**src/rtl/ara_pe_vinsn_queue.sv**
```systemverilog
// Per-PE vector instruction queue: buffers requests, waits out hazards on the head
// entry, then issues one element beat per datapath handshake and pulses completion.
module ara_pe_vinsn_queue #(
    parameter int NrVInsn    = 8,
    parameter int QueueDepth = 4,
    parameter int VlWidth    = 16
) (
    input  logic                       clk_i,
    input  logic                       rst_i,
    input  logic                       pe_req_valid_i,
    output logic                       pe_req_ready_o,
    input  logic                       pe_req_for_me_i,
    input  logic [$clog2(NrVInsn)-1:0] pe_req_id_i,
    input  logic [VlWidth-1:0]         pe_req_vl_i,
    input  logic [NrVInsn-1:0]         pe_req_hazard_i,
    input  logic [NrVInsn-1:0]         vinsn_running_i,
    output logic                       exec_valid_o,
    input  logic                       exec_ready_i,
    output logic [$clog2(NrVInsn)-1:0] exec_id_o,
    output logic                       exec_last_o,
    output logic [NrVInsn-1:0]         vinsn_done_o,
    output logic                       busy_o
);

    localparam int IdW  = $clog2(NrVInsn);
    localparam int PtrW = $clog2(QueueDepth);

    localparam logic [1:0] ST_IDLE = 2'd0;
    localparam logic [1:0] ST_WAIT = 2'd1;
    localparam logic [1:0] ST_EXEC = 2'd2;

    localparam logic [VlWidth-1:0] VL_ONE  = {{(VlWidth-1){1'b0}}, 1'b1};
    localparam logic [NrVInsn-1:0] ID_ONE  = {{(NrVInsn-1){1'b0}}, 1'b1};
    localparam logic [PtrW:0]      PTR_ONE = {{PtrW{1'b0}}, 1'b1};

    logic [IdW-1:0]     r_q_id  [QueueDepth];
    logic [VlWidth-1:0] r_q_vl  [QueueDepth];
    logic [NrVInsn-1:0] r_q_haz [QueueDepth];
    logic [PtrW:0]      r_wr_ptr;
    logic [PtrW:0]      r_rd_ptr;
    logic [NrVInsn-1:0] r_held;
    logic [VlWidth-1:0] r_cnt;
    logic [1:0]         r_state;
    logic [NrVInsn-1:0] r_done;

    logic [PtrW-1:0]    w_wr_idx;
    logic [PtrW-1:0]    w_rd_idx;
    logic               w_empty;
    logic               w_full;
    logic [IdW-1:0]     w_head_id;
    logic               w_exec_valid;
    logic               w_hs;
    logic               w_pop;
    logic               w_push;
    logic [NrVInsn-1:0] w_new_haz;
    logic [PtrW:0]      w_wr_ptr_nxt;
    logic [PtrW:0]      w_rd_ptr_nxt;
    logic [PtrW-1:0]    w_nh_idx;
    logic [VlWidth-1:0] w_nh_vl;
    logic [NrVInsn-1:0] w_nh_haz;
    logic [1:0]         w_state_nxt;
    logic               w_load;
    logic [NrVInsn-1:0] w_done_nxt;
    logic [NrVInsn-1:0] w_held_nxt;

    assign w_wr_idx  = r_wr_ptr[PtrW-1:0];
    assign w_rd_idx  = r_rd_ptr[PtrW-1:0];
    assign w_empty   = (r_wr_ptr == r_rd_ptr);
    assign w_full    = (w_wr_idx == w_rd_idx) && (r_wr_ptr[PtrW] != r_rd_ptr[PtrW]);
    assign w_head_id = r_q_id[w_rd_idx];

    // A zero-length head sits in EXEC with a zero count and retires without a beat.
    assign w_exec_valid = (r_state == ST_EXEC) && (|r_cnt);
    assign w_hs         = w_exec_valid && exec_ready_i;
    assign w_pop        = (r_state == ST_EXEC) && ((w_hs && (r_cnt == VL_ONE)) || !(|r_cnt));
    assign w_push       = pe_req_valid_i && !w_full && pe_req_for_me_i && !r_held[pe_req_id_i];
    assign w_new_haz    = pe_req_hazard_i & vinsn_running_i;

    assign w_wr_ptr_nxt = w_push ? r_wr_ptr + PTR_ONE : r_wr_ptr;
    assign w_rd_ptr_nxt = w_pop  ? r_rd_ptr + PTR_ONE : r_rd_ptr;
    assign w_nh_idx     = w_rd_ptr_nxt[PtrW-1:0];

    // Next state is derived from what the head registers will hold after this edge,
    // so a hazard clearing this cycle or a fresh accept issues without a bubble.
    always_comb begin
        w_nh_vl  = r_q_vl[w_nh_idx];
        w_nh_haz = r_q_haz[w_nh_idx] & vinsn_running_i;
        if (w_push && (w_nh_idx == w_wr_idx)) begin
            w_nh_vl  = pe_req_vl_i;
            w_nh_haz = w_new_haz;
        end
        if (w_rd_ptr_nxt == w_wr_ptr_nxt) begin
            w_state_nxt = ST_IDLE;
        end else if (|w_nh_haz) begin
            w_state_nxt = ST_WAIT;
        end else begin
            w_state_nxt = ST_EXEC;
        end
    end

    assign w_load     = (w_state_nxt == ST_EXEC) && ((r_state != ST_EXEC) || w_pop);
    assign w_done_nxt = w_pop ? (ID_ONE << w_head_id) : '0;
    assign w_held_nxt = (r_held & ~w_done_nxt) | (w_push ? (ID_ONE << pe_req_id_i) : '0);

    always_ff @(posedge clk_i) begin
        if (rst_i) begin
            for (int i = 0; i < QueueDepth; i++) begin
                r_q_id[i]  <= '0;
                r_q_vl[i]  <= '0;
                r_q_haz[i] <= '0;
            end
            r_wr_ptr <= '0;
            r_rd_ptr <= '0;
            r_held   <= '0;
            r_cnt    <= '0;
            r_state  <= ST_IDLE;
            r_done   <= '0;
        end else begin
            for (int i = 0; i < QueueDepth; i++) begin
                r_q_haz[i] <= r_q_haz[i] & vinsn_running_i;
            end
            if (w_push) begin
                r_q_id[w_wr_idx]  <= pe_req_id_i;
                r_q_vl[w_wr_idx]  <= pe_req_vl_i;
                r_q_haz[w_wr_idx] <= w_new_haz;
            end
            r_wr_ptr <= w_wr_ptr_nxt;
            r_rd_ptr <= w_rd_ptr_nxt;
            r_held   <= w_held_nxt;
            r_state  <= w_state_nxt;
            r_done   <= w_done_nxt;
            if (w_load) begin
                r_cnt <= w_nh_vl;
            end else if (w_hs) begin
                r_cnt <= r_cnt - VL_ONE;
            end
        end
    end

    assign pe_req_ready_o = !w_full;
    assign exec_valid_o   = w_exec_valid;
    assign exec_id_o      = (r_state == ST_EXEC) ? w_head_id : '0;
    assign exec_last_o    = (r_state == ST_EXEC) && (r_cnt == VL_ONE);
    assign vinsn_done_o   = r_done;
    assign busy_o         = !w_empty || (|r_done);

endmodule

```
**config.mk**
```make
export PLATFORM = ihp-sg13g2
export DESIGN_NAME = ara_pe_vinsn_queue
export DESIGN_NICKNAME = d
export VERILOG_FILES = /design/src/rtl/ara_pe_vinsn_queue.sv
export SDC_FILE = /design/constraint.sdc
export NUM_CORES = 1
export LEC_CHECK = 0
export ABC_CLOCK_PERIOD_IN_PS = 2150
export CORE_UTILIZATION = 40
export CTS_CLUSTER_SIZE = 6
export DETAILED_ROUTE_END_ITERATION = 6
export DONT_BUFFER_PORTS = 1
export SLEW_MARGIN = 20
export SYNTH_ARGS = -nofsm -noshare
export SYNTH_HDL_FRONTEND = slang
export SYNTH_SLANG_ARGS = --single-unit
```
**constraint.sdc**
```tcl
create_clock -name clk_i -period 2.15 [get_ports clk_i]
set_input_delay 0.3225 -clock clk_i [delete_from_list [all_inputs] [get_ports clk_i]]
set_output_delay 0.3225 -clock clk_i [all_outputs]
set_load 0.02 [all_outputs]
```
**ihp-sg13g2_excerpts/config.mk**
```make
# From ihp-sg13g2/config.mk (excerpt)
# A value set with ?= is a default, which the design's own settings replace.
export DONT_USE_CELLS += \
sg13g2_lgcp_1 \
sg13g2_sighold \
sg13g2_slgcp_1 \
sg13g2_dfrbp_2
export MIN_ROUTING_LAYER    ?= Metal2
export MAX_ROUTING_LAYER    ?= Metal5
```
**ihp-sg13g2_excerpts/tech.lef**
```lef
# From ihp-sg13g2/lef/sg13g2_tech.lef (excerpt)
LAYER Metal1
  TYPE ROUTING ;
  DIRECTION HORIZONTAL ;
  PITCH 0.42 ;
  WIDTH 0.16 ;
END Metal1
LAYER Metal2
  TYPE ROUTING ;
  DIRECTION VERTICAL ;
  PITCH 0.48 ;
  WIDTH 0.20 ;
END Metal2
LAYER Metal3
  TYPE ROUTING ;
  DIRECTION HORIZONTAL ;
  PITCH 0.42 ;
  WIDTH 0.20 ;
END Metal3
LAYER Metal4
  TYPE ROUTING ;
  DIRECTION VERTICAL ;
  PITCH 0.48 ;
  WIDTH 0.20 ;
END Metal4
LAYER Metal5
  TYPE ROUTING ;
  DIRECTION HORIZONTAL ;
  PITCH 0.42 ;
  WIDTH 0.20 ;
END Metal5
# From ihp-sg13g2/lef/sg13g2_stdcell.lef (excerpt)
SITE CoreSite
  CLASS CORE ;
  SIZE 0.48 BY 3.78 ;
END CoreSite
```
**ihp-sg13g2_excerpts/setRC.tcl**
```tcl
# From ihp-sg13g2/setRC.tcl (excerpt)
# Resistance in kohm and capacitance in pF, per um of wire. Final timing uses extracted values instead.
set_layer_rc -layer Metal2 -resistance 2.53519E-03 -capacitance 1.69121E-04
set_layer_rc -layer Metal3 -resistance 1.54329E-03 -capacitance 1.82832E-04
set_layer_rc -layer Metal4 -resistance 6.31424E-04 -capacitance 1.66454E-04
set_layer_rc -layer Metal5 -resistance 6.84051E-04 -capacitance 8.57431E-05
set_wire_rc -signal -resistance 2.07259E-03 -capacitance 1.73072E-04
set_wire_rc -clock -resistance 2.48603E-03 -capacitance 1.44812E-04
```
**ihp-sg13g2_excerpts/cells.lib**
```liberty
/* Parts of the Liberty data used for synthesis and timing (excerpt, values as in the source).
   Cells: for some kinds of gate, the type with the most instances after synthesis (run 1). Some
   cells of the worst setup path after layout (run 1) are included. Delay tables are given for some
   arcs of that path, cut to the rows and columns near its slews and loads. Where several tables fit
   an arc's edges, the slowest sets its delay; tables that set no delay on this path are left out.
   Everything else is left out. */
/* ihp-sg13g2/lib/sg13g2_stdcell_typ_1p20V_25C.lib */
library (sg13g2_stdcell_typ_1p20V_25C) {
  delay_model : table_lookup;
  capacitive_load_unit (1,pf);
  leakage_power_unit : "1pW";
  time_unit : "1ns";
  voltage_unit : "1V";
  input_threshold_pct_fall : 50;
  input_threshold_pct_rise : 50;
  nom_temperature : 25;
  nom_voltage : 1.2;
  output_threshold_pct_fall : 50;
  output_threshold_pct_rise : 50;
  slew_lower_threshold_pct_fall : 20;
  slew_lower_threshold_pct_rise : 20;
  slew_upper_threshold_pct_fall : 80;
  slew_upper_threshold_pct_rise : 80;
  operating_conditions (sg13g2_stdcell_typ_1p20V_25C) {
    process : 1;
    temperature : 25;
    voltage : 1.2;
  }
  lu_table_template (TIMING_DELAY_7x7ds1) {
    variable_1 : input_net_transition;
    variable_2 : total_output_net_capacitance;
  }
  cell (sg13g2_a221oi_1) {
    area : 14.5152;
    pin (Y) {
      direction : "output";
      function : "!((A1*A2)+(B1*B2)+C1)";
      max_capacitance : 0.3;
      timing () {
        related_pin : "C1";
        timing_sense : negative_unate;
        timing_type : combinational;
        when : "(!A1 * !A2 * B1 * !B2)";
        cell_rise (TIMING_DELAY_7x7ds1) {
          index_1 ("0.0186, 0.0966, 0.174");
          index_2 ("0.001, 0.0234");
          values ( \
            "0.0608354, 0.227885", \
            "0.0892334, 0.26018", \
            "0.109292, 0.292247" \
          );
        }
      }
    }
    pin (A1) {
      direction : "input";
      capacitance : 0.00296655;
    }
    pin (A2) {
      direction : "input";
      capacitance : 0.00300247;
    }
    pin (B1) {
      direction : "input";
      capacitance : 0.00292453;
    }
    pin (B2) {
      direction : "input";
      capacitance : 0.00302059;
    }
    pin (C1) {
      direction : "input";
      capacitance : 0.0028559;
    }
  }
  cell (sg13g2_buf_2) {
    area : 9.072;
    pin (X) {
      direction : "output";
      function : "A";
      max_capacitance : 0.6;
      timing () {
        related_pin : "A";
        timing_sense : positive_unate;
        timing_type : combinational;
        cell_fall (TIMING_DELAY_7x7ds1) {
          index_1 ("0.0186, 0.0966, 0.174");
          index_2 ("0.001, 0.0468");
          values ( \
            "0.0610477, 0.122568", \
            "0.0973287, 0.160149", \
            "0.121182, 0.185907" \
          );
        }
      }
    }
    pin (A) {
      direction : "input";
      capacitance : 0.00261926;
    }
  }
  cell (sg13g2_dfrbpq_1) {
    area : 48.9888;
    cell_leakage_power : 510.516;
    pin (Q) {
      direction : "output";
      function : "IQ";
      max_capacitance : 0.3;
    }
    pin (CLK) {
      direction : "input";
      capacitance : 0.00276968;
    }
    pin (D) {
      direction : "input";
      capacitance : 0.00141962;
    }
    pin (RESET_B) {
      direction : "input";
      capacitance : 0.00508666;
    }
    ff (IQ,IQN) {
      clear : "RESET_B'";
      clocked_on : "CLK";
      next_state : "D";
    }
  }
  cell (sg13g2_dfrbpq_2) {
    area : 50.8032;
    pin (Q) {
      direction : "output";
      function : "IQ";
      max_capacitance : 0.6;
      timing () {
        related_pin : "CLK";
        timing_sense : non_unate;
        timing_type : rising_edge;
        cell_fall (TIMING_DELAY_7x7ds1) {
          index_1 ("0.0186, 0.0966");
          index_2 ("0.001, 0.0468");
          values ( \
            "0.166796, 0.229169", \
            "0.204373, 0.266674" \
          );
        }
      }
    }
    pin (CLK) {
      direction : "input";
      capacitance : 0.00277906;
    }
    pin (D) {
      direction : "input";
      capacitance : 0.00142328;
    }
    pin (RESET_B) {
      direction : "input";
      capacitance : 0.00513072;
    }
    ff (IQ,IQN) {
      clear : "RESET_B'";
      clocked_on : "CLK";
      next_state : "D";
    }
  }
  cell (sg13g2_inv_1) {
    area : 5.4432;
    cell_leakage_power : 63.0032;
    pin (Y) {
      direction : "output";
      function : "!(A)";
      max_capacitance : 0.3;
    }
    pin (A) {
      direction : "input";
      capacitance : 0.00286745;
    }
  }
  cell (sg13g2_mux2_1) {
    area : 18.144;
    pin (X) {
      direction : "output";
      function : "(!S*A0)+(S*A1)";
      max_capacitance : 0.3;
      timing () {
        related_pin : "S";
        timing_sense : negative_unate;
        timing_type : combinational;
        when : "(A0 * !A1)";
        cell_fall (TIMING_DELAY_7x7ds1) {
          index_1 ("0.0966, 0.174");
          index_2 ("0.001, 0.0234, 0.039");
          values ( \
            "0.171992, 0.237997, 0.274246", \
            "0.193266, 0.259153, 0.295551" \
          );
        }
      }
    }
    pin (A0) {
      direction : "input";
      capacitance : 0.00278055;
    }
    pin (A1) {
      direction : "input";
      capacitance : 0.00288461;
    }
    pin (S) {
      direction : "input";
      capacitance : 0.00505031;
    }
  }
  cell (sg13g2_nand2_1) {
    area : 7.2576;
    cell_leakage_power : 81.2456;
    pin (Y) {
      direction : "output";
      function : "!(A*B)";
      max_capacitance : 0.3;
    }
    pin (A) {
      direction : "input";
      capacitance : 0.00288593;
    }
    pin (B) {
      direction : "input";
      capacitance : 0.00297812;
    }
  }
  cell (sg13g2_nand4_1) {
    area : 10.8864;
    pin (Y) {
      direction : "output";
      function : "!(A*B*C*D)";
      max_capacitance : 0.3;
      timing () {
        related_pin : "A";
        timing_sense : negative_unate;
        timing_type : combinational;
        cell_fall (TIMING_DELAY_7x7ds1) {
          index_1 ("0.0966, 0.174, 0.3294");
          index_2 ("0.001, 0.0234, 0.039");
          values ( \
            "0.0832838, 0.269501, 0.392465", \
            "0.101703, 0.302745, 0.426483", \
            "0.128065, 0.362824, 0.492718" \
          );
        }
      }
    }
    pin (A) {
      direction : "input";
      capacitance : 0.00287103;
    }
    pin (B) {
      direction : "input";
      capacitance : 0.00301034;
    }
    pin (C) {
      direction : "input";
      capacitance : 0.00302907;
    }
    pin (D) {
      direction : "input";
      capacitance : 0.00299934;
    }
  }
  cell (sg13g2_nor2_2) {
    area : 10.8864;
    pin (Y) {
      direction : "output";
      function : "!(A+B)";
      max_capacitance : 0.3;
      timing () {
        related_pin : "A";
        timing_sense : negative_unate;
        timing_type : combinational;
        cell_rise (TIMING_DELAY_7x7ds1) {
          index_1 ("0.0186, 0.0966");
          index_2 ("0.001, 0.0234, 0.039");
          values ( \
            "0.0393946, 0.106203, 0.15156", \
            "0.0627281, 0.136898, 0.183051" \
          );
        }
      }
    }
    pin (A) {
      direction : "input";
      capacitance : 0.00580332;
    }
    pin (B) {
      direction : "input";
      capacitance : 0.00560432;
    }
  }
}
```
==> Word level (Yosys, flattened, before mapping) <==
Memories as Yosys holds them, arrays and structs flattened. A register that Yosys moved wholly into a read port is not among the register bits.
Index checks and enable logic that the tools add are counted.
{ "op_classes": {"addsub": 3, "n_lt_le_gt_ge": 1, "eq_ne": 9, "shift": 2, "mux": 30, "bitwise": 13, "n_reduce_logical": 24} }
{ "ops": {"columns": ["op", "count"], "rows": [
  ["16-bit two-way mux", 4],
  ["8-bit AND", 7],
  ["8-bit two-way mux", 7],
  ["16-bit OR reduction", 2],
  ["16-bit by 1-bit equality test with 1-bit output (second input constant)", 1],
  ["8-bit OR reduction", 2],
  ["1-bit by 3-bit left shift with 8-bit output (first input constant)", 2],
  ["16-bit by 1-bit subtractor with 16-bit output (second input constant)", 1],
  ["3-bit two-way mux", 4],
  ["1-bit logical AND", 11],
  ["2-bit two-way mux", 5],
  ["1-bit two-way mux", 9],
  ["8-bit inverter", 1],
  ["8-bit bitwise OR", 1],
  ["3-bit by 1-bit adder with 3-bit output (second input constant)", 2],
  ["3-bit equality test", 2],
  ["2-bit equality test", 2],
  ["2-bit equality test (second input constant)", 2],
  ["1-bit zero test", 4],
  ["3-bit by 4-bit < comparator with 1-bit output (second input constant)", 1],
  ["1-bit bitwise OR", 4],
  ["1-bit binary-select mux with 3-bit select", 1],
  ["1-bit logical OR", 3],
  ["3-bit OR reduction", 1],
  ["other kinds (3)", 3]
]} }
{ "totals": {"reg_bits": 40, "ramBits": 108, "inputBits": 40, "out_inout_bits": 15, "mem_count": 3} }
{ "memory_table": {"columns": ["name", "words", "word_bits", "read_ports", "rd_clocked_by_memory_dff", "write_ports", "line", "rtl"], "rows": [
  ["r_q_vl", 4, 16, 1, 0, 4, "37", "logic [VlWidth-1:0] r_q_vl [QueueDepth];"],
  ["r_q_haz", 4, 8, 5, 0, 5, "38", "logic [NrVInsn-1:0] r_q_haz [QueueDepth];"],
  ["r_q_id", 4, 3, 1, 1, 4, "36", "logic [IdW-1:0] r_q_id [QueueDepth];"]
]} }

==> Logic depth before layout (Yosys ltp) <==
Gate-level depths: netlist (run 1).
{ "logic_depth": {"ltp_word": 16, "mapped_depth": 14} }

==> Worst setup path after synthesis (run 1) <==
Ideal clock, no wire load.
{ "synth_path": {"path_type": "flip-flop to flip-flop", "startpoint": "register r_cnt[7]", "endpoint": "register r_cnt[10]", "setup_time_ns": 0.139, "arrival_ns": 1.747, "required_ns": 2.011, "setup_slack_ns": 0.264, "stages_incl_launch_ff": 14, "n_path_buf": 4, "period_less_slack_ns": 1.886, "cell_sequence": "dfrbpq_1 -> nor4_2 -> nand4_1 -> buf_4 -> nor2_1 -> buf_1 -> mux2_1 -> a221oi_1 -> nand4_1 -> o21ai_1 -> buf_8 -> nand2_2 -> buf_8 -> a221oi_1"} }
{ "synth_via": {"elab_chain_cells": 16} }
{ "synth_rtl": {"columns": ["element", "line", "rtl"], "rows": [
  ["start, declared", "42", "logic [VlWidth-1:0] r_cnt;"],
  ["start signal, assigned", "133", "r_cnt <= w_nh_vl;"],
  ["start signal, assigned", "135", "r_cnt <= r_cnt - VL_ONE;"],
  ["16-bit OR reduction", "73, 75", null],
  ["1-bit logical AND", "73", "assign w_exec_valid = (r_state == ST_EXEC) && (|r_cnt);"],
  ["1-bit logical AND", "74", "assign w_hs = w_exec_valid && exec_ready_i;"],
  ["1-bit logical AND", "75", "assign w_pop = (r_state == ST_EXEC) && ((w_hs && (r_cnt == VL_ONE)) || !(|r_cnt));"],
  ["1-bit logical OR", "75", null],
  ["1-bit logical AND", "75", null],
  ["3-bit two-way mux", "80", "assign w_rd_ptr_nxt = w_pop ? r_rd_ptr + PTR_ONE : r_rd_ptr;"],
  ["memory read 4 x 8 bit / 2-bit equality test (equally long branches)", null, null],
  ["8-bit AND / 1-bit logical AND (equally long branches)", "87, 88", null],
  ["8-bit two-way mux", "88", "if (w_push && (w_nh_idx == w_wr_idx)) begin"],
  ["8-bit OR reduction", "94", "end else if (|w_nh_haz) begin"],
  ["2-bit two-way mux", "94", null],
  ["2-bit two-way mux", "92", "if (w_rd_ptr_nxt == w_wr_ptr_nxt) begin"],
  ["2-bit equality test", "101", "assign w_load = (w_state_nxt == ST_EXEC) && ((r_state != ST_EXEC) || w_pop);"],
  ["1-bit logical AND", "101", null],
  ["16-bit two-way mux / 2-bit nonzero test (equally long branches)", null, null]
]} }
Parallel ways exist; a longest one is shown, timed or not. The select of a mux whose other input is x is not followed.
A chain may end at the register's enable or synchronous reset.

==> Worst setup path in the final report (run 1) <==
{ "layout_path": {"startpoint": "register r_cnt[8]", "endpoint": "register r_cnt[14]"} }
Same word-level chain as after synthesis.

==> The excerpt's cells in the synthesized netlist (run 1) <==
{ "synth_cells_by_type": {"columns": ["cell", "count", "area_um2"], "rows": [
  ["dfrbpq_1", 148, 7250.3],
  ["nand2_1", 73, 529.8],
  ["inv_1", 65, 353.8],
  ["mux2_1", 52, 943.5],
  ["nand4_1", 33, 359.3],
  ["buf_2", 21, 190.5],
  ["a221oi_1", 16, 232.2],
  ["other types (29)", 515, 6108.7],
  ["all cells", 923, 15968.2]
]} }

==> Cell delays on the worst setup path of the routed design (run 1) <==
Loads are pin plus wire capacitance. Wire resistance can move a delay away from a plain table lookup.
{ "layout_launch": {"path_type": "flip-flop to flip-flop", "launch_clock_arrival_ns": 0.3661} }
{ "layout_path_arcs": {"columns": ["cell", "arc", "edge_in_out", "wire_delay_in_ns", "input_transition_ns", "output_load_pF", "cell_delay_ns"], "rows": [
  ["dfrbpq_2", "CLK->Q", "rise->fall", 0.0000, 0.0257, 0.0113, 0.1842],
  ["nor4_2", "A->Y", "fall->rise", 0.0001, 0.0308, 0.0172, 0.2124],
  ["nand4_1", "C->Y", "rise->fall", 0.0002, 0.1976, 0.0047, 0.1591],
  ["buf_2", "A->X", "fall->fall", 0.0000, 0.1064, 0.0140, 0.1181],
  ["buf_1", "A->X", "fall->fall", 0.0002, 0.0358, 0.0076, 0.0764],
  ["nor2_2", "A->Y", "fall->rise", 0.0001, 0.0331, 0.0267, 0.1214],
  ["mux2_1", "S->X", "rise->fall", 0.0006, 0.1297, 0.0038, 0.1894],
  ["a221oi_1", "C1->Y", "fall->rise", 0.0000, 0.0383, 0.0070, 0.1127],
  ["nand4_1", "A->Y", "rise->fall", 0.0001, 0.1526, 0.0046, 0.1286],
  ["o21ai_1", "A1->Y", "fall->rise", 0.0000, 0.1053, 0.0178, 0.2187],
  ["nand2_2", "B->Y", "rise->fall", 0.0003, 0.2073, 0.0204, 0.1329],
  ["buf_2", "A->X", "fall->fall", 0.0002, 0.0911, 0.0205, 0.1214],
  ["a221oi_1", "A2->Y", "fall->rise", 0.0001, 0.0447, 0.0035, 0.1512]
]} }
{ "layout_path_end": {"arrival_ns": 2.2946, "required_ns": 2.3743, "setup_slack_ns": 0.0797} }

==> results by group, run 1 <==
CTS
  – Worst-case clock buffer depth: 3
  – Clock root buffer: buf_8
  – CTS tree: done
  – Clk sinks: 148
  – Total CTS buffers: 49
  – Worst-skew pair later-pin latency: 0.37 ns
  – Htree depth: 5
  – Clock slew at reported path FFs: 0.03 ns

Timing
  – RSZ-0062 raised after global routing: true
  – Hold slack final: 0.0303 ns
  – Max-fanout violation count: 1
  – Max Clk Rate: 483 MHz
  – Fin crit share: 0.963
  – Final Hold Vio Count: 0
  – Slew Limit Fails: 0
  – Final Skew: 0.0108 ns
  – Rel. slew slack: 0.802
  – Final Critical Period: 2.07 ns
  – Worst-margin pin slew: 0.498 ns
  – Finish-stage setup viols: 0

Status
  – Outcome: complete, but fails checks
  – Failing checks: max-fanout violations

Cells and area
  – Util after Layout: 0.482
  – Fraction of layout cells with a size suffix above 1: 0.0805
  – Multi-input gate area: 7560 um2
  – Fin area: 18900 um2
  – Area delta synth->final: 18.2%
  – Fillers: 2256
  – Reg area: 7260 um2
  – Fin cells: 1167
  – Number of nets in the layout: 1197
  – Ant diodes: 0

Die
  – Tapcells: 0
  – Full die area: 55100 um2
  – Die Width: 235 um
  – Starting density of the core: 0.408
  – Die Y: 235 um
  – I/O Pins: 55
  – Core Footprint: 39200 um2
  – # rows: 52

Global routing
  – Largest net degree at the start of global routing: 107
  – Vias in the first global route: 7326
  – Total track usage: 0.0773
  – Total gr overflow: 0
  – Global-route wire length before repair: 50000 um
  – Antenna violations before repair: 0

Power and ir drop
  – Sequential share of power: 0.490
  – Sw Share: 0.187
  – P_sw: 1.51 mW
  – Leakage Power: 1370 nW
  – Power Density: 426 nW/um2
  – Comb pwr share: 0.109
  – Maximum vdd drop: 10200 uV
  – Power share of the clock group: 0.402
  – Pwr Total: 8.04 mW
  – P_int: 6.53 mW

Synth
  – Synthesized area: 16000 um2
  – Syn avg cell area: 17.3 um2
  – Most frequent cell after synthesis: dfrbpq_1
  – Sequential share of the synthesized area: 0.454
  – Cell accounting for the most synthesized area: dfrbpq_1
  – Synth cell count leaders: dfrbpq_1 (148), nand2_1 (73), inv_1 (65), o21ai_1 (63), a22oi_1 (57)
  – Synth area leaders: dfrbpq_1 (45%), mux4_1 (8.6%), mux2_1 (5.9%), a22oi_1 (3.9%), o21ai_1 (3.6%)
  – Synthesized flop and latch total: 148
  – Top cell type's share of synthesized area: 0.454
  – Top FF cell, synth: dfrbpq_1
  – Cell count after synthesis: 923
  – Synth cell types: 36
  – Synth warn: 1

Drt
  – First drt pass iteration count: 4
  – Routed wl Metal4: 701 um
  – Final wirelength: 32000 um
  – Residual DRC: 0
  – Remaining antenna violation count: 0
  – Highest routing layer actually used: Metal4
  – Initial drt markers: 347
  – Vias per inst: 6.10
  – Wire per inst: 27.4 um
  – Routed Metal3 length: 14700 um
  – Routed via count: 7123
  – Wire length on Metal2: 16600 um

Place
  – Placed insts: 1097
  – Placer congestion estimate: 0.456
  – Port bufs: 0
  – Placed Area: 17200 um2
  – Dpl hpwl: 22900 um

Setup path
  – Worst path cell trace: nor4_2 > nand4_1 > buf_2 > buf_1 > nor2_2 > mux2_1 > a221oi_1 > nand4_1 > o21ai_1 > nand2_2 > buf_2 > a221oi_1
  – Critical Path AT: 2.29 ns
  – Setup crit end kind: flop
  – Critical path class: reg2reg
  – Critical Path Source Type: flop
  – Slowest stage cell, crit path: o21ai_1
  – Largest stage delay, worst path: 0.22 ns
  – Worst-path maximum fanout: 5
  – Worst Path Required: 2.37 ns

Min path
  – Hold WC Path Type: in2reg

Run
  – Maxcap violations: 0
-- metrics by stage --
| stage | setup slack (ns) | TNS, ns |
|---|---|---|
| after floorplan | 0.264 | 0 |
| after global placement | -0.0224 | -0.0599 |
| after detailed placement | -0.0291 | -0.173 |
| after CTS | -0.0158 | -0.0158 |
| after global routing | -0.101 | -1.18 |
| final | 0.0797 | 0 |
-- registers in the layout, indices dropped and copies added (netlist names) --
register,count
r_q_vl,64
r_q_haz,32
r_cnt,16
r_q_id,12
r_held,8
vinsn_done_o,8
r_rd_ptr,3
r_wr_ptr,3
r_state,2
-- what timing repair did --
item / in CTS / in global routing
pin swaps: 0 / 8
resized for setup: 2 / 19
setup buffers: 0 / 9
hold buffers: 0 / 0
setup endpoints to repair: 15 / 26
-- power by group through the flow --
stage	clock network (mW)	registers, mW	logic [mW]
floorplan	0	3.95	0.707
global placement	0	3.96	0.797
detailed placement	0	3.97	0.809
CTS	3.26	3.93	0.815
global route	3.39	3.94	0.956
finish	3.23	3.94	0.872
-- per-layer routing --
layer | vias to the layer above | GRT usage
Metal2 | 3248 | 0.184
Metal3 | 122 | 0.130
Metal1 | 3753 | -
Metal4 | 0 | 0.000633
Metal5 | - | 0
-- final timing paths --
check / start / endpoint / slack [ns] / depth (start not counted)
setup / recovery: r_cnt[8] / r_cnt[14] / 0.08 / 12
hold / removal: rst_i / r_wr_ptr[1] / 0.03 / 1
hold reg to reg: r_q_id[0][1] / r_q_id[0][1] / 0.30 / 2
setup reg to reg: r_cnt[8] / r_cnt[14] / 0.08 / 12
-- cell usage in the layout, fill, tap and decap left out, drive strengths merged, types with 18 or more instances in the layout --
cell type	count
nor2b	51
nand4	33
nand2	74
a22oi	57
dfrbpq	148
buf	168
mux2	52
nor2	28
nand3	18
o21ai	63
a21oi	28
mux4	36
inv	77
nor3	32
nand2b	47
tiehi	148
and2	29
-- cell families after synthesis --
kind of cell | after synthesis | share of synthesized area
buffers and inverters | 148 | 0.0733
xor gates and xnor gates | 23 | 0.0209
and+or+nand+nor | 350 | 0.201
muxes | 88 | 0.145
DFF | 148 | 0.454
other | 1 | 0.000455
AOI/OAI and AO/OA | 165 | 0.106
-- critical path: cells and delay by family (launching register included) --
family	cells	cell delay, ns
AO/OA/AOI/OAI	3	0.48
buffers and inverters	3	0.32
AND/OR/NAND/NOR	5	0.75
multiplexers	1	0.19
flip-flops	1	0.18
-- layout make-up --
| class | instances | area share |
|---|---|---|
| clock buffers | 49 | 0.0797 |
| clock inverters | 12 | 0.00346 |
| inverters | 65 | 0.0187 |
| multi-input cells | 626 | 0.401 |
| flip-flops and latches | 148 | 0.385 |
| tie cells | 148 | 0.0569 |
| repair buffers | 119 | 0.0560 |
Note: power is estimated with default switching activity, not from simulation.
==> run 2: changes to the inputs <==
PLACE_DENSITY_LB_ADDON = 0.3   (was not set)
==> results by group, run 2 (same netlist as run 1, synthesis figures left out) <==
Place
  – Placed insts: 1098
  – Dpl hpwl: 23300 um
  – Port bufs: 0
  – Placer congestion estimate: 0.455

CTS
  – Worst-skew pair later-pin latency: 0.37 ns
  – Worst-case clock buffer depth: 3
  – Htree depth: 5
  – Total CTS buffers: 49
  – Clock root buffer: buf_8
  – Clk sinks: 148
  – Clock slew at reported path FFs: 0.03 ns
  – Hold_buf cts: 0
  – CTS tree: done

Run
  – Maxcap violations: 0

Global routing
  – Vias in the first global route: 7117
  – Antenna violations before repair: 0
  – Largest net degree at the start of global routing: 107
  – Total gr overflow: 0
  – Total track usage: 0.0767
  – Global-route wire length before repair: 48800 um

Timing
  – Finish-stage setup viols: 0
  – Final Hold Vio Count: 0
  – Max Clk Rate: 474 MHz
  – Setup TNS: 0 ns
  – RSZ-0062 raised after global routing: true
  – Final Skew: 0.0118 ns
  – Worst-margin pin slew: 0.466 ns
  – Final Critical Period: 2.11 ns
  – Hold slack final: 0.0238 ns
  – Rel. slew slack: 0.814
  – Fin crit share: 0.982
  – Max-fanout violation count: 1
  – Slew Limit Fails: 0

Drt
  – Residual DRC: 0
  – First drt pass iteration count: 4
  – Remaining antenna violation count: 0
  – Wire per inst: 27.2 um
  – Routed wl Metal4: 865 um
  – Initial drt markers: 381
  – Vias per inst: 6.05
  – Routed Metal3 length: 14900 um
  – Wire length on Metal2: 16000 um
  – Final wirelength: 31800 um
  – Routed via count: 7088

Setup path
  – Critical Path Source: r_cnt[8]
  – Critical path class: reg2reg
  – Critical Path Source Type: flop
  – CP Capture Point: r_cnt[14]
  – Worst-path maximum fanout: 5
  – Reg2reg end: r_cnt[14]
  – Reg2reg start: r_cnt[8]
  – Setup crit end kind: flop
  – Reg2reg setup slack: 0.04 ns
  – R2r worst-path depth: 12
  – Critical Path AT: 2.33 ns
  – Worst Path Required: 2.37 ns

Die
  – Tapcells: 0
  – Die Y: 235 um
  – Full die area: 55100 um2
  – Die Width: 235 um
  – Core Footprint: 39200 um2
  – I/O Pins: 55
  – # rows: 52
  – Starting density of the core: 0.408

Power and ir drop
  – Leakage Power: 1360 nW
  – P_int: 6.55 mW
  – P_sw: 1.50 mW
  – Power share of the clock group: 0.400
  – Sw Share: 0.187
  – Comb pwr share: 0.111
  – Power Density: 426 nW/um2
  – Maximum vdd drop: 7130 uV
  – Sequential share of power: 0.489

Cells and area
  – Ant diodes: 0
  – Fin cells: 1171
  – Commonest non-fill, non-tap cell in the layout: tiehi
  – Fraction of layout cells with a size suffix above 1: 0.0837
  – Number of nets in the layout: 1201
  – Biggest regs: r_q_vl: 64 flops, r_q_haz: 32 flops, r_cnt: 16 flops
  – Largest register FFs: 64
  – Biggest register: r_q_vl
  – Most frequent cells in the layout: tiehi (148), dfrbpq_1 (146), buf_1 (91), inv_1 (77), nand2_1 (71)
  – Area delta synth->final: 18.3%

Min path
  – Hold WC Path Type: in2reg

Status
  – Failing checks: max-fanout violations
  – Outcome: complete, but fails checks
-- run 2: power by group through the flow --
stage,Combinational [mW],Clock [mW],Sequential [mW]
floorplan,0.707,0,3.95
global placement,0.778,0,3.96
detailed placement,0.786,0,3.96
CTS,0.804,3.26,3.93
global route,0.966,3.40,3.94
finish,0.892,3.22,3.94
-- run 2: cell type report --
| class | count | area, um2 |
|---|---|---|
| clock buffer | 49 | 1500 |
| clock inverter | 12 | 65.3 |
| fill | 2290 | 20300 |
| inverter | 65 | 354 |
| multi-input combinational | 626 | 7580 |
| sequential | 148 | 7250 |
| tie | 148 | 1070 |
| timing repair buffer | 123 | 1070 |
-- run 2: through the flow --
stage               power [mW]  setup slack [ns]   util  instance area [um2]
floorplan                 4.66             0.264      -                17000
global placement          4.74           -0.0131  0.437                17100
detailed placement        4.75           -0.0409  0.437                17100
CTS                       8.00           0.00179  0.478                18700
global route              8.31           -0.0917  0.483                18900
finish                    8.05            0.0383  0.483                18900
-- run 2: routing by layer --
layer   global-route usage  share of wire  vias to the layer above
Metal4             0.00166          0.027                        2
Metal3               0.130           0.47                      123
Metal1                   -              -                     3748
Metal2               0.179           0.50                     3215
Metal5                   0        0.00019                        -
-- run 2: timing repair --
action                     CTS  global route
setup endpoints to repair   16            47
setup buffers                3             9
pin swaps                    3             9
gates resized for setup      4            23
-- run 2: worst min path at each step --
stage / from / to / depth (start not counted)
floorplan: r_q_vl[2][15] / r_q_vl[2][15] / 2
global placement: r_q_id[0][1] / r_q_id[0][1] / 2
detailed placement: r_q_id[0][0] / r_q_id[0][0] / 2
CTS: vinsn_running_i[0] / r_q_haz[2][0] / 1
global route: vinsn_running_i[0] / r_q_haz[0][0] / 1
finish: rst_i / r_held[7] / 1
-- run 2: critical path: stages (launching register included) --
cell,delay [ns]
dfrbpq_2,0.19
nor4_2,0.19
buf_2,0.13
and4_2,0.26
buf_2,0.12
a22oi_1,0.06
nand3b_1,0.13
o21ai_1,0.19
nand4_1,0.13
o21ai_1,0.17
nand2_2,0.11
buf_2,0.11
a221oi_1,0.15
==> run 3: changes to the inputs <==
ABC_CLOCK_PERIOD_IN_PS = 1800   (was 2150)
HOLD_SLACK_MARGIN = 0.06   (was not set)
RECOVER_POWER = 25   (was not set)
clock period = 1.8 ns   (was 2.15 ns; I/O delays follow)
==> results by group, run 3 (same netlist as run 1, synthesis figures left out) <==
Status
  – Outcome: complete, but fails checks
  – Failing checks: negative hold slack, max-fanout violations, negative setup slack

Global routing
  – Total gr overflow: 0
  – Largest net degree at the start of global routing: 107
  – Global-route wire length before repair: 53800 um
  – Vias in the first global route: 7774
  – Total track usage: 0.0837
  – Antenna violations before repair: 0

CTS
  – Clock slew at reported path FFs: 0.03 ns
  – CTS tree: done
  – Worst-skew pair later-pin latency: 0.37 ns
  – Clock root buffer: buf_8
  – Total CTS buffers: 49
  – Htree depth: 5
  – Clk sinks: 148
  – Worst-case clock buffer depth: 3

Cells and area
  – Reg area: 7260 um2
  – Ant diodes: 0
  – Fin area: 20500 um2
  – Biggest register: r_q_vl
  – Area delta synth->final: 28.1%
  – Fin cells: 1254
  – Largest register FFs: 64
  – Fraction of layout cells with a size suffix above 1: 0.114
  – Most frequent cells in the layout: tiehi (148), dfrbpq_1 (145), buf_1 (88), inv_1 (77), nand2_1 (73)
  – Biggest regs: r_q_vl: 64 flops, r_q_haz: 32 flops, r_cnt: 16 flops
  – Commonest non-fill, non-tap cell in the layout: tiehi
  – Multi-input gate area: 7600 um2
  – Number of nets in the layout: 1284
  – Fillers: 2173

Die
  – I/O Pins: 55
  – Full die area: 55100 um2
  – # rows: 52
  – Starting density of the core: 0.408
  – Die Width: 235 um
  – Core Footprint: 39200 um2
  – Die Y: 235 um
  – Tapcells: 0

Setup path
  – Worst-path maximum fanout: 7
  – Reg2reg setup slack: -0.22 ns
  – Reg2reg end: r_cnt[15]
  – Critical path buffer and inverter count: 5
  – Worst path depth: 14
  – Worst Path Required: 2.05 ns
  – Largest stage delay, worst path: 0.20 ns
  – R2r worst-path depth: 14
  – Critical path class: reg2reg
  – Largest delay share family, worst path: simple AND/OR/NAND/NOR gates
  – Reg2reg start: r_cnt[15]
  – Slowest stage cell, crit path: nor4_2
  – Critical Path AT: 2.27 ns
  – Worst path cell trace: nor4_2 > nand4_1 > buf_4 > buf_8 > o21ai_1 > nand4_1 > o21ai_1 > nand4_1 > o21ai_1 > buf_2 > nand2_2 > buf_2 > buf_1 > mux2_1
  – Setup crit end kind: flop
  – Critical Path Source Type: flop

Drt
  – Initial drt markers: 362
  – Residual DRC: 0
  – Routed via count: 7402
  – Remaining antenna violation count: 0
  – Final wirelength: 34400 um
  – Wire per inst: 27.4 um
  – First drt pass iteration count: 5
  – Vias per inst: 5.90

Min path
  – Worst hold stages: 1
  – Hold path startpoint: rst_i
  – Hold endpoint: r_rd_ptr[2]
  – Hold WC Path Type: in2reg

Timing
  – Finish-stage setup viols: 18
  – Final Skew: 0.00690 ns
  – Max-fanout violation count: 2
  – Final Hold Vio Count: 1
  – Fin crit share: 1.12
  – Rel. slew slack: 0.834
  – Max Clk Rate: 495 MHz
  – Final Critical Period: 2.02 ns
  – Worst Slack Setup Final: -0.219 ns
  – Worst-margin pin slew: 0.415 ns
  – Hold slack final: -0.00692 ns
  – RSZ-0062 raised after global routing: true
  – Setup TNS: -3.48 ns
  – Slew Limit Fails: 0

Place
  – Placer congestion estimate: 0.463
  – Dpl hpwl: 24100 um
  – Port bufs: 0
  – Placed Area: 18000 um2
  – Placed insts: 1141

Run
  – Maxcap violations: 0

Power and ir drop
  – Leakage Power: 1310 nW
  – Maximum vdd drop: 10700 uV
  – Power Density: 484 nW/um2
[run 3: cell type report]
class                      count  share of cell area
multi-input combinational    626               0.371
tie                          148              0.0525
sequential                   148               0.355
clock buffer                  49              0.0735
inverter                      65              0.0173
timing repair buffer         206               0.128
clock inverter                12             0.00319
[run 3: how the worst max path moves through the flow]
stage              start   endpoint  slack [ns]
3_5_place_dp   r_cnt[10]  r_cnt[14]       -0.30
5_1_grt         r_cnt[8]   r_cnt[7]       -0.43
3_3_place_gp   r_cnt[10]   r_cnt[8]       -0.22
6_report       r_cnt[15]  r_cnt[15]       -0.22
4_1_cts         r_cnt[8]  r_cnt[14]       -0.18
2_1_floorplan  r_cnt[10]  r_cnt[11]      -0.009
[run 3: layer usage]
| layer | global-route usage | routed length, um | vias up |
|---|---|---|---|
| Metal3 | 0.139 | 15800 | 134 |
| Metal4 | 0 | 651 | 4 |
| Metal5 | 0 | 13 | - |
| Metal2 | 0.202 | 17900 | 3347 |
| Metal1 | - | - | 3917 |
[run 3: repair_timing]
| item | CTS | global route |
|---|---|---|
| pin swaps | 6 | 9 |
| endpoints found under the setup margin | 47 | 79 |
| resized for setup | 9 | 16 |
| setup buffers | 8 | 4 |
| gates cloned | 0 | 0 |
| hold endpoints to repair | 137 | 20 |
| hold buffers | 40 | 3 |
[run 3: report_power, final]
| group | total (mW) | switching, mW | internal (mW) |
|---|---|---|---|
| Sequential | 4.69 | 0.0582 | 4.63 |
| Combinational | 1.36 | 0.622 | 0.739 |
| Clock | 3.86 | 1.20 | 2.65 |
[run 3: stage by stage]
step | util | setup slack (ns) | power, mW
4_1_cts | 0.518 | -0.178 | 9.88
2_1_floorplan | - | -0.00913 | 5.59
3_5_place_dp | 0.459 | -0.301 | 5.91
3_3_place_gp | 0.459 | -0.218 | 5.89
6_report | 0.523 | -0.219 | 9.91
5_1_grt | 0.523 | -0.429 | 10.2
